`src/rtl/prio_q_sched_if.sv`:
```
// Bundles the scheduler's core-side, dispatcher-side and queue-side signals.
// slave = scheduler view, master = surrounding cores/dispatcher/queue view.
interface prio_q_sched_if #(
  parameter int NC = 4,
  parameter int DW = 64,
  parameter int HD = 5
);
  logic [NC-1:0]    enq_valid;
  logic [NC*DW-1:0] enq_data;
  logic [NC-1:0]    enq_ready;
  logic             deq_valid;
  logic [DW-1:0]    deq_data;
  logic             deq_ready;
  logic             drain;
  logic             drain_done;
  logic             q_enq;
  logic             q_deq;
  logic [DW-1:0]    q_inp_data;
  logic [DW-1:0]    q_out_data;
  logic [HD-1:0]    q_count;

  modport slave (
    input  enq_valid, enq_data, deq_ready, drain, q_out_data, q_count,
    output enq_ready, deq_valid, deq_data, drain_done, q_enq, q_deq, q_inp_data
  );

  modport master (
    output enq_valid, enq_data, deq_ready, drain, q_out_data, q_count,
    input  enq_ready, deq_valid, deq_data, drain_done, q_enq, q_deq, q_inp_data
  );
endinterface

```
`src/rtl/prio_q_sched.sv`:
```
// Round-robin enqueue / single-consumer dequeue scheduler for the PDES event heap.
// Optional performance counters enabled by defining PRIOQ_SCHED_STATS_EN.
module prio_q_sched #(
  parameter int NC      = 4,
  parameter int DW      = 64,
  parameter int HD      = 5,
  parameter int DEQ_GAP = 1
) (
  input  logic             CLK,
  input  logic             rst,
  prio_q_sched_if.slave    bus
`ifdef PRIOQ_SCHED_STATS_EN
  ,
  output logic [31:0]      stat_enq,
  output logic [31:0]      stat_deq,
  output logic [31:0]      stat_full
`endif
);

  localparam int PW = (NC > 1) ? $clog2(NC) : 1;
  localparam logic [HD-1:0] CAP = '1;

  typedef enum logic {RUN, GAP} state_t;

  state_t        state_q, state_d;
  logic [1:0]    gap_cnt_q, gap_cnt_d;
  logic          pri_q, pri_d;
  logic [PW-1:0] rr_ptr_q, rr_ptr_d;

  logic          win_found;
  logic [PW-1:0] win_idx;
  logic [PW-1:0] cand_idx;
  logic          run, full;
  logic          enq_elig, deq_elig, contested;
  logic          enq_take, deq_take;
  logic [NC-1:0] enq_ready_w;
  logic [DW-1:0] inp_data_w;

  always_comb begin
    state_d   = state_q;
    gap_cnt_d = gap_cnt_q;
    pri_d     = pri_q;
    rr_ptr_d  = rr_ptr_q;
    win_found = 1'b0;
    win_idx   = '0;
    cand_idx  = '0;
    enq_ready_w = '0;
    inp_data_w  = '0;

    // first requesting core at or after the pointer, wrapping at NC
    for (int unsigned i = 0; i < NC; i++) begin
      cand_idx = PW'((32'(rr_ptr_q) + i) % NC);
      if (!win_found && bus.enq_valid[cand_idx]) begin
        win_found = 1'b1;
        win_idx   = cand_idx;
      end
    end

    run       = (state_q == RUN) && !rst;
    full      = (bus.q_count == CAP);
    enq_elig  = run && win_found && !full && !bus.drain;
    deq_elig  = run && (bus.q_count != '0);
    contested = enq_elig && deq_elig && bus.deq_ready;
    deq_take  = deq_elig && bus.deq_ready && !(contested && pri_q);
    enq_take  = enq_elig && !deq_take;

    if (contested) pri_d = !pri_q;

    if (enq_take) begin
      enq_ready_w[win_idx] = 1'b1;
      inp_data_w = bus.enq_data[32'(win_idx)*DW +: DW];
      rr_ptr_d   = (win_idx == PW'(NC - 1)) ? '0 : win_idx + 1'b1;
    end

    case (state_q)
      RUN: begin
        if (deq_take && DEQ_GAP > 0) begin
          state_d   = GAP;
          gap_cnt_d = 2'(DEQ_GAP);
        end
      end
      GAP: begin
        if (gap_cnt_q <= 2'd1) begin
          state_d   = RUN;
          gap_cnt_d = '0;
        end else begin
          gap_cnt_d = gap_cnt_q - 2'd1;
        end
      end
      default: state_d = RUN;
    endcase
  end

  always_ff @(posedge CLK) begin
    if (rst) begin
      state_q   <= RUN;
      gap_cnt_q <= '0;
      pri_q     <= 1'b0;
      rr_ptr_q  <= '0;
    end else begin
      state_q   <= state_d;
      gap_cnt_q <= gap_cnt_d;
      pri_q     <= pri_d;
      rr_ptr_q  <= rr_ptr_d;
    end
  end

  assign bus.enq_ready  = enq_ready_w;
  assign bus.deq_valid  = deq_elig;
  assign bus.deq_data   = bus.q_out_data;
  assign bus.q_enq      = enq_take;
  assign bus.q_deq      = deq_take;
  assign bus.q_inp_data = inp_data_w;
  assign bus.drain_done = bus.drain && (bus.q_count == '0) && !rst;

`ifdef PRIOQ_SCHED_STATS_EN
  logic [31:0] stat_enq_q, stat_enq_d;
  logic [31:0] stat_deq_q, stat_deq_d;
  logic [31:0] stat_full_q, stat_full_d;

  always_comb begin
    stat_enq_d  = stat_enq_q;
    stat_deq_d  = stat_deq_q;
    stat_full_d = stat_full_q;
    if (enq_take && stat_enq_q != '1) stat_enq_d = stat_enq_q + 32'd1;
    if (deq_take && stat_deq_q != '1) stat_deq_d = stat_deq_q + 32'd1;
    if ((bus.enq_valid != '0) && full && stat_full_q != '1) stat_full_d = stat_full_q + 32'd1;
  end

  always_ff @(posedge CLK) begin
    if (rst) begin
      stat_enq_q  <= '0;
      stat_deq_q  <= '0;
      stat_full_q <= '0;
    end else begin
      stat_enq_q  <= stat_enq_d;
      stat_deq_q  <= stat_deq_d;
      stat_full_q <= stat_full_d;
    end
  end

  assign stat_enq  = stat_enq_q;
  assign stat_deq  = stat_deq_q;
  assign stat_full = stat_full_q;
`endif

endmodule
```
`src/flat_wrapper.sv`:
```
// flat-port wrapper written by rule: the top's interface ports become plain ports
module prio_q_sched_flat 
#(
  parameter int NC      = 4,
  parameter int DW      = 64,
  parameter int HD      = 5,
  parameter int DEQ_GAP = 1
)
  (CLK, rst, bus_enq_valid, bus_enq_data, bus_deq_ready, bus_drain, bus_q_out_data, bus_q_count, bus_enq_ready, bus_deq_valid, bus_deq_data, bus_drain_done, bus_q_enq, bus_q_deq, bus_q_inp_data);
  prio_q_sched_if #(.NC(NC), .DW(DW), .HD(HD)) bus_i ();
  input  logic CLK;
  input  logic rst;
  input wire logic [$bits(bus_i.enq_valid)-1:0] bus_enq_valid;
  input wire logic [$bits(bus_i.enq_data)-1:0] bus_enq_data;
  input wire logic [$bits(bus_i.deq_ready)-1:0] bus_deq_ready;
  input wire logic [$bits(bus_i.drain)-1:0] bus_drain;
  input wire logic [$bits(bus_i.q_out_data)-1:0] bus_q_out_data;
  input wire logic [$bits(bus_i.q_count)-1:0] bus_q_count;
  output wire logic [$bits(bus_i.enq_ready)-1:0] bus_enq_ready;
  output wire logic [$bits(bus_i.deq_valid)-1:0] bus_deq_valid;
  output wire logic [$bits(bus_i.deq_data)-1:0] bus_deq_data;
  output wire logic [$bits(bus_i.drain_done)-1:0] bus_drain_done;
  output wire logic [$bits(bus_i.q_enq)-1:0] bus_q_enq;
  output wire logic [$bits(bus_i.q_deq)-1:0] bus_q_deq;
  output wire logic [$bits(bus_i.q_inp_data)-1:0] bus_q_inp_data;
  assign bus_i.enq_valid = bus_enq_valid;
  assign bus_i.enq_data = bus_enq_data;
  assign bus_i.deq_ready = bus_deq_ready;
  assign bus_i.drain = bus_drain;
  assign bus_i.q_out_data = bus_q_out_data;
  assign bus_i.q_count = bus_q_count;
  assign bus_enq_ready = bus_i.enq_ready;
  assign bus_deq_valid = bus_i.deq_valid;
  assign bus_deq_data = bus_i.deq_data;
  assign bus_drain_done = bus_i.drain_done;
  assign bus_q_enq = bus_i.q_enq;
  assign bus_q_deq = bus_i.q_deq;
  assign bus_q_inp_data = bus_i.q_inp_data;
  prio_q_sched #(.NC(NC), .DW(DW), .HD(HD), .DEQ_GAP(DEQ_GAP)) u_core (.CLK(CLK), .rst(rst), .bus(bus_i));
endmodule
```
`config.mk`:
```
export PLATFORM = asap7
export DESIGN_NAME = prio_q_sched_flat
export DESIGN_NICKNAME = d
export VERILOG_FILES = /design/src/rtl/prio_q_sched_if.sv /design/src/rtl/prio_q_sched.sv /design/src/flat_wrapper.sv
export SDC_FILE = /design/constraint.sdc
export NUM_CORES = 1
export LEC_CHECK = 0
export BUFFER_PORTS_ARGS = -buffer_cell BUFx2_ASAP7_75t_R
export CELL_PAD_IN_SITES_DETAIL_PLACEMENT = 0
export CELL_PAD_IN_SITES_GLOBAL_PLACEMENT = 1
export CORE_ASPECT_RATIO = 0.75
export CORE_MARGIN = 3
export CORE_UTILIZATION = 26
export CORNER = WC
export CTS_BUF_LIST = BUFx2_ASAP7_75t_R BUFx4_ASAP7_75t_R BUFx8_ASAP7_75t_R
export DETAILED_ROUTE_END_ITERATION = 8
export PLACE_DENSITY_LB_ADDON = 0.05
export SYNTH_ARGS = -nofsm -noshare
export SYNTH_HDL_FRONTEND = slang
export SYNTH_SLANG_ARGS = --single-unit
```
`constraint.sdc`:
```
# times in ps, capacitances in fF
create_clock -name CLK -period 1210 [get_ports CLK]
set_input_delay 121 -clock CLK [delete_from_list [all_inputs] [get_ports CLK]]
set_output_delay 121 -clock CLK [all_outputs]
set_load 1 [all_outputs]
```
==> reports/results.ini, run 1 <==
[clocking]
clock_sink_count=6
htreeDepth=1
clk-insertion-delay-late_ps=64
cts_hold_buf=0
cts_tree=built
path_clk_slew_ps=17
cts_resized=0
clockBufferDepth=2
postCtsSetupBuffers=0
numCtsBuffers=3
cts_root_buffer=BUFx4

[critical_path]
crit_end=bus_q_inp_data[39]
start_kind=flip-flop
path_max_fanout=87
r2r_start=u_core.rr_ptr_q[0]
cp-end-kind=primary output
required_ps=1089
worstPathArrival_ps=719
path_class=flip-flop to primary output
critPathLaunch=u_core.rr_ptr_q[0]
rr_worst_depth=6
worst_r2r_endpoint=u_core.rr_ptr_q[1]
r2r_slack_ps=699

[floorplan]
die_w_um=22.60
core_area_um2=200.8
die_h_um=18.45
rows=45
fp.dieArea_um2=416.9
io_pins=469
initial_core_util_pct=26.76

[route]
drc_errors=0
vias_per_cell=7.977
ant_nets=0
dr.pass1.iters=4
wl_per_cell_um=3.831
finalWirelength_um=3153
drtIter0Drc=173
num_vias=6565

[flow_run]
drv_cap=0

[grt]
grt_pass1_vias=6215
grt_use_total_pct=8.356
grt_max_degree=130
grt_pass1_wl_um=4195
grt-ovfl-total=0

[synth]
syn-cell-area_um2=53.73
synth_area_leaders=OA211x2 29%, AO21x1 21%, BUFx2 18%
synth_cell_types=23
yosys_register_bits=6
yosys.area.top_type=OA211x2
syn_inst=519
synth.top_cell.area_share_pct=29.09
async_flop_share_pct=0
syn_avg_cell_area_um2=0.1035
syn-num-nets=852
ys_seq_area_share_pct=3.256
ys_warn_count=1
ys.flop_type=DFFHQNx1

[timing]
fin_tns_setup_ps=0
rsz0062_at_grt=false
fin_crit_ps=839.7
setup_viol=0
worstMarginPinSlew_ps=251.5
max_slew_margin_pct=21.41
fin_crit_sh_pct=69.40
slew_viol_final=0
finalHoldViolCount=0
fin_worst_skew_ps=1.150
max_freq_mhz=1191

[finish]
n_antenna_cell=0
fillers=1118
drive_gt1_share_pct=75.99
synthToLayoutAreaGrowth_pct=31.89
finalCoreUtilization_pct=35.29
nets=1068

[power_and_ir_drop]
seqPwrFrac_pct=8.0
power_frac_clock_pct=7.6
leakage_nw=978.3
intPower_w=0.00004083
p_per_area_nw_per_um2=939.0
p_sw_w=0.00002472
pwr-share-comb_pct=84.4
peakVddDrop_uv=302.8
p_sw_share_pct=37.16

[place]
place.gp.congestion=0.5591
hpwl_um=2595
portBuffers=340

[status]
outcome=completed

[hold_path]
hold_path.class=flip-flop to flip-flop

worst min path at each step:
stage                                    from  cells after the start                  end  slack (ps)
final                     u_core.gap_cnt_q[0]                      1  u_core.gap_cnt_q[1]          92
after global routing      u_core.gap_cnt_q[0]                      1  u_core.gap_cnt_q[1]          95
after CTS                 u_core.gap_cnt_q[0]                      1  u_core.gap_cnt_q[1]          92
after detailed placement  u_core.gap_cnt_q[0]                      1  u_core.gap_cnt_q[1]          92
after global placement    u_core.gap_cnt_q[0]                      1  u_core.gap_cnt_q[1]          92
after floorplan           u_core.gap_cnt_q[0]                      1  u_core.gap_cnt_q[1]          89
synthesized netlist by cell type, types with 3 or more instances:
cell type,number
AO22x1,3
DFFHQNx1,6
OA21x2,4
AO22x2,61
BUFx2,130
AO21x1,131
NAND2x1,7
OAI21x1,3
AND4x1,3
OA211x2,134
BUFx12f,7
AND3x1,6
INVx1,11
registers in the layout (all words and copies together), names as in the netlist:
| register | flops |
|---|---|
| u_core.pri_q | 1 |
| u_core.gap_cnt_q | 2 |
| u_core.rr_ptr_q | 2 |
| u_core.state_q | 1 |
cells by family after synthesis:
kind of cell	count (synthesis)	synth area share (%)
XOR/XNOR	2	0.5970
AO/OA/AOI/OAI	338	69.66
AND/OR/NAND/NOR	25	4.532
flip-flops	6	3.256
buffers and inverters	148	21.95
cell usage in the layout, fill, tap and decap left out, types with 2 or more instances in the layout:
master	n
BUFx2	344
OA211x2	134
AO21x1	131
AO22x2	61
INVx1	11
NAND2x1	7
AND3x1	6
DFFHQNx1	6
OA21x2	4
AND4x1	3
OAI21x1	3
AO22x1	3
BUFx4	3
OR2x2	2
AND2x2	2
XNOR2x2	2
BUFx3	2
layer usage:
metal | part of all wire, % | GRT usage, % | vias to the layer above | wire length (um)
M7 | 0 | 0 | - | 0
M4 | 20 | 8.451 | 313 | 634
M5 | 20 | 9.484 | 58 | 631
M1 | - | - | 2392 | -
M2 | 29 | 13.78 | 3259 | 907
M3 | 29 | 10.40 | 539 | 925
M6 | 1.7 | 1.547 | 4 | 55
per-stage QoR:
stage	hold WS (ps)	std cells	setup slack (ps)	power, W	instance area, um^2
3_3_place_gp	91.77	820	393.6	0.00006180	70.55
2_1_floorplan	89.47	519	651.2	0.00004822	53.73
3_5_place_dp	92.28	820	378.0	0.00006181	70.55
5_1_grt	94.67	823	338.8	0.00006978	70.86
6_report	91.75	823	370.3	0.00006653	70.86
4_1_cts	92.46	823	370.8	0.00006706	70.86
critical path: stages (launching register included):
cell and delay [ps]:
DFFHQNx1 98, NAND2x1 29, OA211x2 98, BUFx3 122
OAI21x1 38, BUFx5 92, AO21x1 59, AO22x2 40
BUFx2 35
power groups by stage:
stage               Combinational [W]  Sequential (W)   Clock (W)
floorplan                   0.0000429      0.00000534           0
global placement            0.0000564      0.00000544           0
detailed placement          0.0000564      0.00000544           0
CTS                         0.0000566      0.00000531  0.00000514
global route                0.0000591      0.00000533  0.00000537
finish                      0.0000562      0.00000531  0.00000507
final cells by class:
cell class | count | area, um^2 | area share, %
multi-input combinational | 365 | 40.18 | 56.71
timing repair buffer | 348 | 25.52 | 36.01
tap | 90 | 2.624 | 3.704
sequential | 6 | 1.750 | 2.469
inverter | 11 | 0.4811 | 0.6790
clock buffer | 3 | 0.3062 | 0.4321
(Power assumes the default switching activity.)
==> run 2: changes to the inputs <==
--- a/config.mk
+++ b/config.mk
@@ -10,7 +10,7 @@
 export CELL_PAD_IN_SITES_GLOBAL_PLACEMENT = 1
 export CORE_ASPECT_RATIO = 0.75
 export CORE_MARGIN = 3
-export CORE_UTILIZATION = 26
+export CORE_UTILIZATION = 22
 export CORNER = WC
 export CTS_BUF_LIST = BUFx2_ASAP7_75t_R BUFx4_ASAP7_75t_R BUFx8_ASAP7_75t_R
 export DETAILED_ROUTE_END_ITERATION = 8
==> constraint.sdc (replaced) <==
# times in ps, capacitances in fF
create_clock -name CLK -period 760 [get_ports CLK]
set_input_delay 76 -clock CLK [delete_from_list [all_inputs] [get_ports CLK]]
set_output_delay 76 -clock CLK [all_outputs]
set_load 1 [all_outputs]
==> reports/results.ini, run 2 (synthesized netlist as in run 1, its figures left out) <==
[status]
outcome=completed  ; unchanged

[finish]
layout.area.seq_um2=1.750  ; unchanged
multi_input_area_um2=40.18  ; unchanged
synthToLayoutAreaGrowth_pct=32.62  ; was 31.89%
drive_gt1_share_pct=76.05  ; was 75.99%
reg_top3=u_core.gap_cnt_q (2), u_core.rr_ptr_q (2)  ; unchanged
final_common_cell=BUFx2  ; unchanged
mostFrequentLayoutCells=343 x BUFx2, 134 x OA211x2, 131 x AO21x1  ; was 344 x BUFx2, 134 x OA211x2, 131 x AO21x1
nets=1070  ; was 1068
n_antenna_cell=0  ; unchanged
fillers=1272  ; was 1118

[grt]
grt-ovfl-total=0  ; unchanged
grt_pass1_vias=6228  ; was 6215
grt_use_total_pct=7.489  ; was 8.356%
grt_pass1_wl_um=4263  ; was 4195 um
grt_max_degree=130  ; unchanged

[clocking]
postCtsSetupBuffers=0  ; unchanged
clk-insertion-delay-late_ps=64  ; about the same
cts_tree=built  ; unchanged
numCtsBuffers=3  ; unchanged
cts_hold_buf=0  ; unchanged
cts_resized=0  ; unchanged
clock_sink_count=6  ; unchanged
clockBufferDepth=2  ; unchanged
cts_root_buffer=BUFx4  ; unchanged
htreeDepth=1  ; unchanged
path_clk_slew_ps=17  ; about the same

[power_and_ir_drop]
intPower_w=0.00006532  ; was 0.00004083 W
pwr-share-comb_pct=84.5  ; was 84.4%
p_sw_share_pct=37.26  ; was 37.16%
p_total_w=0.0001057  ; was 0.00006653 W
leakage_nw=982.2  ; was 978.3 nW
p_sw_w=0.00003937  ; was 0.00002472 W
seqPwrFrac_pct=8.0  ; about the same
power_frac_clock_pct=7.5  ; was 7.6%
p_per_area_nw_per_um2=1483  ; was 939.0 nW/um^2
peakVddDrop_uv=442.4  ; was 302.8 uV

[route]
finalWirelength_um=3196  ; was 3153 um
num_vias=6714  ; was 6565
ant_nets=0  ; unchanged
dr.pass1.iters=4  ; unchanged
m3WireLength_um=948  ; was 925 um
vias_per_cell=8.060  ; was 7.977
drtIter0Drc=195  ; was 173
wl_per_cell_um=3.837  ; was 3.831 um
drc_errors=0  ; unchanged
wl_m2_um=1047  ; was 907 um
wl_m4_um=557  ; was 634 um

[critical_path]
max_stage_delay_ps=109  ; was 122 ps
start_kind=flip-flop  ; unchanged
cp-end-kind=primary output  ; unchanged
rr_worst_depth=6  ; unchanged
r2r_slack_ps=264  ; was 699 ps
path_cells=INVx1 -> OA211x2 -> BUFx3 -> OA211x2 -> AO21x1 -> AO22x2 -> BUFx2  ; was NAND2x1 -> OA211x2 -> BUFx3 -> OAI21x1 -> BUFx5 -> AO21x1 -> AO22x2 -> BUFx2
crit_buf_inv=3  ; unchanged
required_ps=684  ; was 1089 ps
crit_cells=7  ; was 8
worstPathArrival_ps=610  ; was 719 ps
crit_family=compound AO/OA/AOI/OAI gates  ; was buffers and inverters
worst_r2r_endpoint=u_core.rr_ptr_q[1]  ; unchanged
r2r_start=u_core.rr_ptr_q[0]  ; unchanged
cp_common_cell=OA211x2
crit_slowest_cell=BUFx3  ; unchanged
path_class=flip-flop to primary output  ; unchanged
path_max_fanout=63  ; was 87

[timing]
slew_viol_final=0  ; unchanged
max_slew_margin_pct=13.74  ; was 21.41%
fin_crit_ps=685.7
max_freq_mhz=1458
fin_worst_skew_ps=1.230  ; was 1.150 ps
setup_viol=0  ; unchanged
fin_crit_sh_pct=90.23
fin_tns_setup_ps=0  ; unchanged
finalHoldViolCount=0  ; unchanged
worstMarginPinSlew_ps=276.0  ; was 251.5 ps
rsz0062_at_grt=false  ; unchanged

[floorplan]
fp.dieArea_um2=469.7  ; was 416.9 um^2
core_area_um2=237.9  ; was 200.8 um^2
io_pins=469  ; unchanged
rows=49  ; was 45
die_h_um=19.53  ; was 18.45 um
die_w_um=24.04  ; was 22.60 um
initial_core_util_pct=22.58  ; was 26.76%

[place]
hpwl_um=2571  ; was 2595 um
place.gp.congestion=0.5657  ; was 0.5591
portBuffers=340  ; unchanged

[flow_run]
drv_cap=0  ; unchanged

[hold_path]
min_from=rst  ; was u_core.gap_cnt_q[0]
hold_end=u_core.gap_cnt_q[1]  ; unchanged
hold_path.class=primary input to flip-flop  ; was flip-flop to flip-flop
hold_depth=3  ; was 1

run 2: power groups by stage:
stage	combinational [W]	clock, W	sequential [W]
2_1_floorplan	0.0000678	0	0.00000850
4_1_cts	0.0000899	0.00000803	0.00000847
6_report	0.0000893	0.00000788	0.00000846
3_5_place_dp	0.0000896	0	0.00000866
3_3_place_gp	0.0000895	0	0.00000866
5_1_grt	0.0000939	0.00000821	0.00000851
run 2: worst max-delay path by stage:
stage / start / to
6_report: u_core.rr_ptr_q[1] / bus_q_inp_data[31]
5_1_grt: u_core.rr_ptr_q[1] / bus_q_inp_data[31]
4_1_cts: u_core.rr_ptr_q[1] / bus_q_inp_data[31]
3_5_place_dp: bus_q_count[3] / bus_q_inp_data[55]
3_3_place_gp: bus_q_count[3] / bus_q_inp_data[55]
2_1_floorplan: bus_q_count[3] / bus_q_inp_data[46]
run 2: worst register-to-register path, stage by stage (launching register included):
cell and delay, ps:
DFFHQNx1 95, NAND2x1 29, OA211x2 89, BUFx3 104, OA21x2 81, XNOR2x2 60
AOI21x1 18
run 2: stage by stage:
step | std cells | utilization [%] | setup slack (ps) | instance area [um^2] | hold WS (ps)
6_report | 833 | 29.95 | 74.26 | 71.25 | 50.09
5_1_grt | 833 | 29.95 | 51.31 | 71.25 | 51.11
4_1_cts | 833 | 29.95 | 78.19 | 71.25 | 49.55
3_5_place_dp | 830 | 29.82 | 138.1 | 70.95 | 94.50
3_3_place_gp | 830 | 29.82 | 146.7 | 70.95 | 93.31
2_1_floorplan | 519 | - | 291.2 | 53.73 | 89.47
run 2: cell type report:
| type | count | area share, % |
|---|---|---|
| tap | 98 | 4.011 |
| multi-input combinational | 365 | 56.39 |
| timing repair buffer | 350 | 36.03 |
| inverter | 11 | 0.6753 |
| clock buffer | 3 | 0.4297 |
| sequential | 6 | 2.455 |
run 2: metal layers:
layer  up-vias  GRT usage [%]  share of wire [%]
M1        2396              -                  -
M2        3344          13.64                 33
M3         590          9.565                 30
M4         286          6.499                 17
M5          94          7.609                 18
M6           4          1.667                2.2
M7           -              0                  0
==> run 3: changes to the inputs <==
--- a/config.mk
+++ b/config.mk
@@ -5,7 +5,7 @@
 export SDC_FILE = /design/constraint.sdc
 export NUM_CORES = 1
 export LEC_CHECK = 0
-export BUFFER_PORTS_ARGS = -buffer_cell BUFx2_ASAP7_75t_R
+export BUFFER_PORTS_ARGS = -buffer_cell BUFx4_ASAP7_75t_R
 export CELL_PAD_IN_SITES_DETAIL_PLACEMENT = 0
 export CELL_PAD_IN_SITES_GLOBAL_PLACEMENT = 1
 export CORE_ASPECT_RATIO = 0.75
==> reports/results.ini, run 3 (synthesized netlist as in run 1, its figures left out) <==
[timing]
max_freq_mhz=1436  ; was 1458 MHz
setup_viol=0  ; unchanged
fin_ws_ps=63.39  ; was 74.26 ps
fin_worst_skew_ps=1.641  ; was 1.230 ps
finalHoldViolCount=0  ; unchanged
fin_crit_sh_pct=91.66  ; was 90.23%
fin_tns_setup_ps=0  ; unchanged
slew_viol_final=37  ; was 0
max_slew_margin_pct=-5.703  ; was 13.74%
fin_crit_ps=696.6  ; was 685.7 ps
worstMarginPinSlew_ps=338.2  ; was 276.0 ps
rsz0062_at_grt=false  ; unchanged

[hold_path]
hold_depth=3  ; unchanged
min_from=rst  ; unchanged
hold_path.class=primary input to flip-flop  ; unchanged

[clocking]
clk-insertion-delay-late_ps=64  ; about the same
cts_hold_buf=0  ; unchanged
postCtsSetupBuffers=0  ; unchanged
clockBufferDepth=2  ; unchanged
clock_sink_count=6  ; unchanged
cts_tree=built  ; unchanged
htreeDepth=1  ; unchanged
path_clk_slew_ps=17  ; about the same
cts_root_buffer=BUFx4  ; unchanged
numCtsBuffers=3  ; unchanged
cts_resized=0  ; unchanged

[grt]
grt-ovfl-total=0  ; unchanged
grt_max_degree=130  ; unchanged
grt_use_total_pct=7.579  ; was 7.489%
grt_pass1_wl_um=4301  ; was 4263 um
grt_pass1_vias=6174  ; was 6228

[place]
post-place-ws_ps=120.7  ; was 138.1 ps
portBuffers=340  ; unchanged
dpl_cell_area_um2=81.05  ; was 70.95 um^2
place.gp.congestion=0.5740  ; was 0.5657
hpwl_um=2593  ; was 2571 um

[floorplan]
rows=49  ; unchanged
fp.dieArea_um2=469.7  ; unchanged
initial_core_util_pct=22.58  ; unchanged
io_pins=469  ; unchanged
die_w_um=24.04  ; unchanged
core_area_um2=237.9  ; unchanged
die_h_um=19.53  ; unchanged

[power_and_ir_drop]
leakage_nw=1299  ; was 982.2 nW
intPower_w=0.00007932  ; was 0.00006532 W
peakVddDrop_uv=467.1  ; was 442.4 uV
seqPwrFrac_pct=7.0  ; was 8.0%
p_sw_share_pct=32.87  ; was 37.26%
p_total_w=0.0001201  ; was 0.0001057 W
p_per_area_nw_per_um2=1476  ; was 1483 nW/um^2
pwr-share-comb_pct=86.3  ; was 84.5%
p_sw_w=0.00003947  ; was 0.00003937 W
power_frac_clock_pct=6.7  ; was 7.5%

[finish]
layout.area.seq_um2=1.750  ; unchanged
n_antenna_cell=0  ; unchanged
synthToLayoutAreaGrowth_pct=51.43  ; was 32.62%
reg_top3=u_core.gap_cnt_q (2), u_core.rr_ptr_q (2)  ; unchanged
final_common_cell=BUFx4  ; was BUFx2
mostFrequentLayoutCells=343 x BUFx4, 134 x OA211x2, 131 x AO21x1  ; was 343 x BUFx2, 134 x OA211x2, 131 x AO21x1
postLayoutCellArea_um2=81.36  ; was 71.25 um^2
fillers=1210  ; was 1272
multi_input_area_um2=40.18  ; unchanged
drive_gt1_share_pct=76.05  ; unchanged
nets=1070  ; unchanged
finalCoreUtilization_pct=34.20  ; was 29.95%

[critical_path]
crit_end=bus_q_inp_data[31]  ; unchanged
worst_r2r_endpoint=u_core.rr_ptr_q[1]  ; unchanged
cp-end-kind=primary output  ; unchanged
start_kind=flip-flop  ; unchanged
r2r_slack_ps=271  ; was 264 ps
path_class=flip-flop to primary output  ; unchanged
path_max_fanout=58  ; was 63
r2r_start=u_core.rr_ptr_q[0]  ; unchanged
rr_worst_depth=6  ; unchanged
required_ps=684  ; about the same
worstPathArrival_ps=621  ; was 610 ps
critPathLaunch=u_core.rr_ptr_q[1]  ; unchanged

[route]
ant_nets=0  ; unchanged
dr.pass1.iters=4  ; unchanged
finalWirelength_um=3190  ; was 3196 um
drtIter0Drc=215  ; was 195
wl_per_cell_um=3.830  ; was 3.837 um
drc_errors=0  ; unchanged
vias_per_cell=7.945  ; was 8.060
num_vias=6618  ; was 6714

[status]
violations=slew limit
outcome=finished, violations left  ; was completed

[flow_run]
drv_cap=0  ; unchanged

[run 3: critical path, cell delays in order (launching register included)]
cell,delay (ps)
DFFHQNx1,83
INVx1,28
OA211x2,109
BUFx3,104
OA211x2,85
AO21x1,39
AO22x2,41
BUFx4,41
[run 3: worst min path at each step]
stage | end | slack [ps]
final | u_core.gap_cnt_q[1] | 58
after global routing | u_core.gap_cnt_q[1] | 61
after CTS | u_core.gap_cnt_q[1] | 58
after detailed placement | u_core.gap_cnt_q[1] | 94
after global placement | u_core.gap_cnt_q[1] | 93
after floorplan | u_core.gap_cnt_q[1] | 89
[run 3: final cells by class]
cell class / instances / share of cell area, %
timing repair buffer: 350 / 43.98
multi-input combinational: 365 / 49.39
sequential: 6 / 2.151
tap: 98 / 3.513
inverter: 11 / 0.5914
clock buffer: 3 / 0.3763
[run 3: stage by stage]
stage	hold slack, ps	cells
2_1_floorplan	89.47	519
3_3_place_gp	92.81	830
3_5_place_dp	94.00	830
4_1_cts	57.87	833
5_1_grt	60.81	833
6_report	57.97	833
[run 3: power by group through the flow]
stage / registers, W / clock network [W] / logic [W]
final: 0.00000847 / 0.00000800 / 0.000104
after global routing: 0.00000850 / 0.00000847 / 0.000108
after CTS: 0.00000846 / 0.00000810 / 0.000104
after detailed placement: 0.00000866 / 0 / 0.000104
after global placement: 0.00000865 / 0 / 0.000104
after floorplan: 0.00000850 / 0 / 0.0000678
[run 3: metal layers]
| metal | routed length, um | up-vias | track usage, % |
|---|---|---|---|
| M2 | 1005 | 3281 | 13.73 |
| M5 | 660 | 92 | 8.845 |
| M3 | 900 | 541 | 8.977 |
| M1 | - | 2396 | - |
| M6 | 69 | 4 | 1.667 |
| M7 | 0 | - | 0 |
| M4 | 553 | 304 | 6.474 |
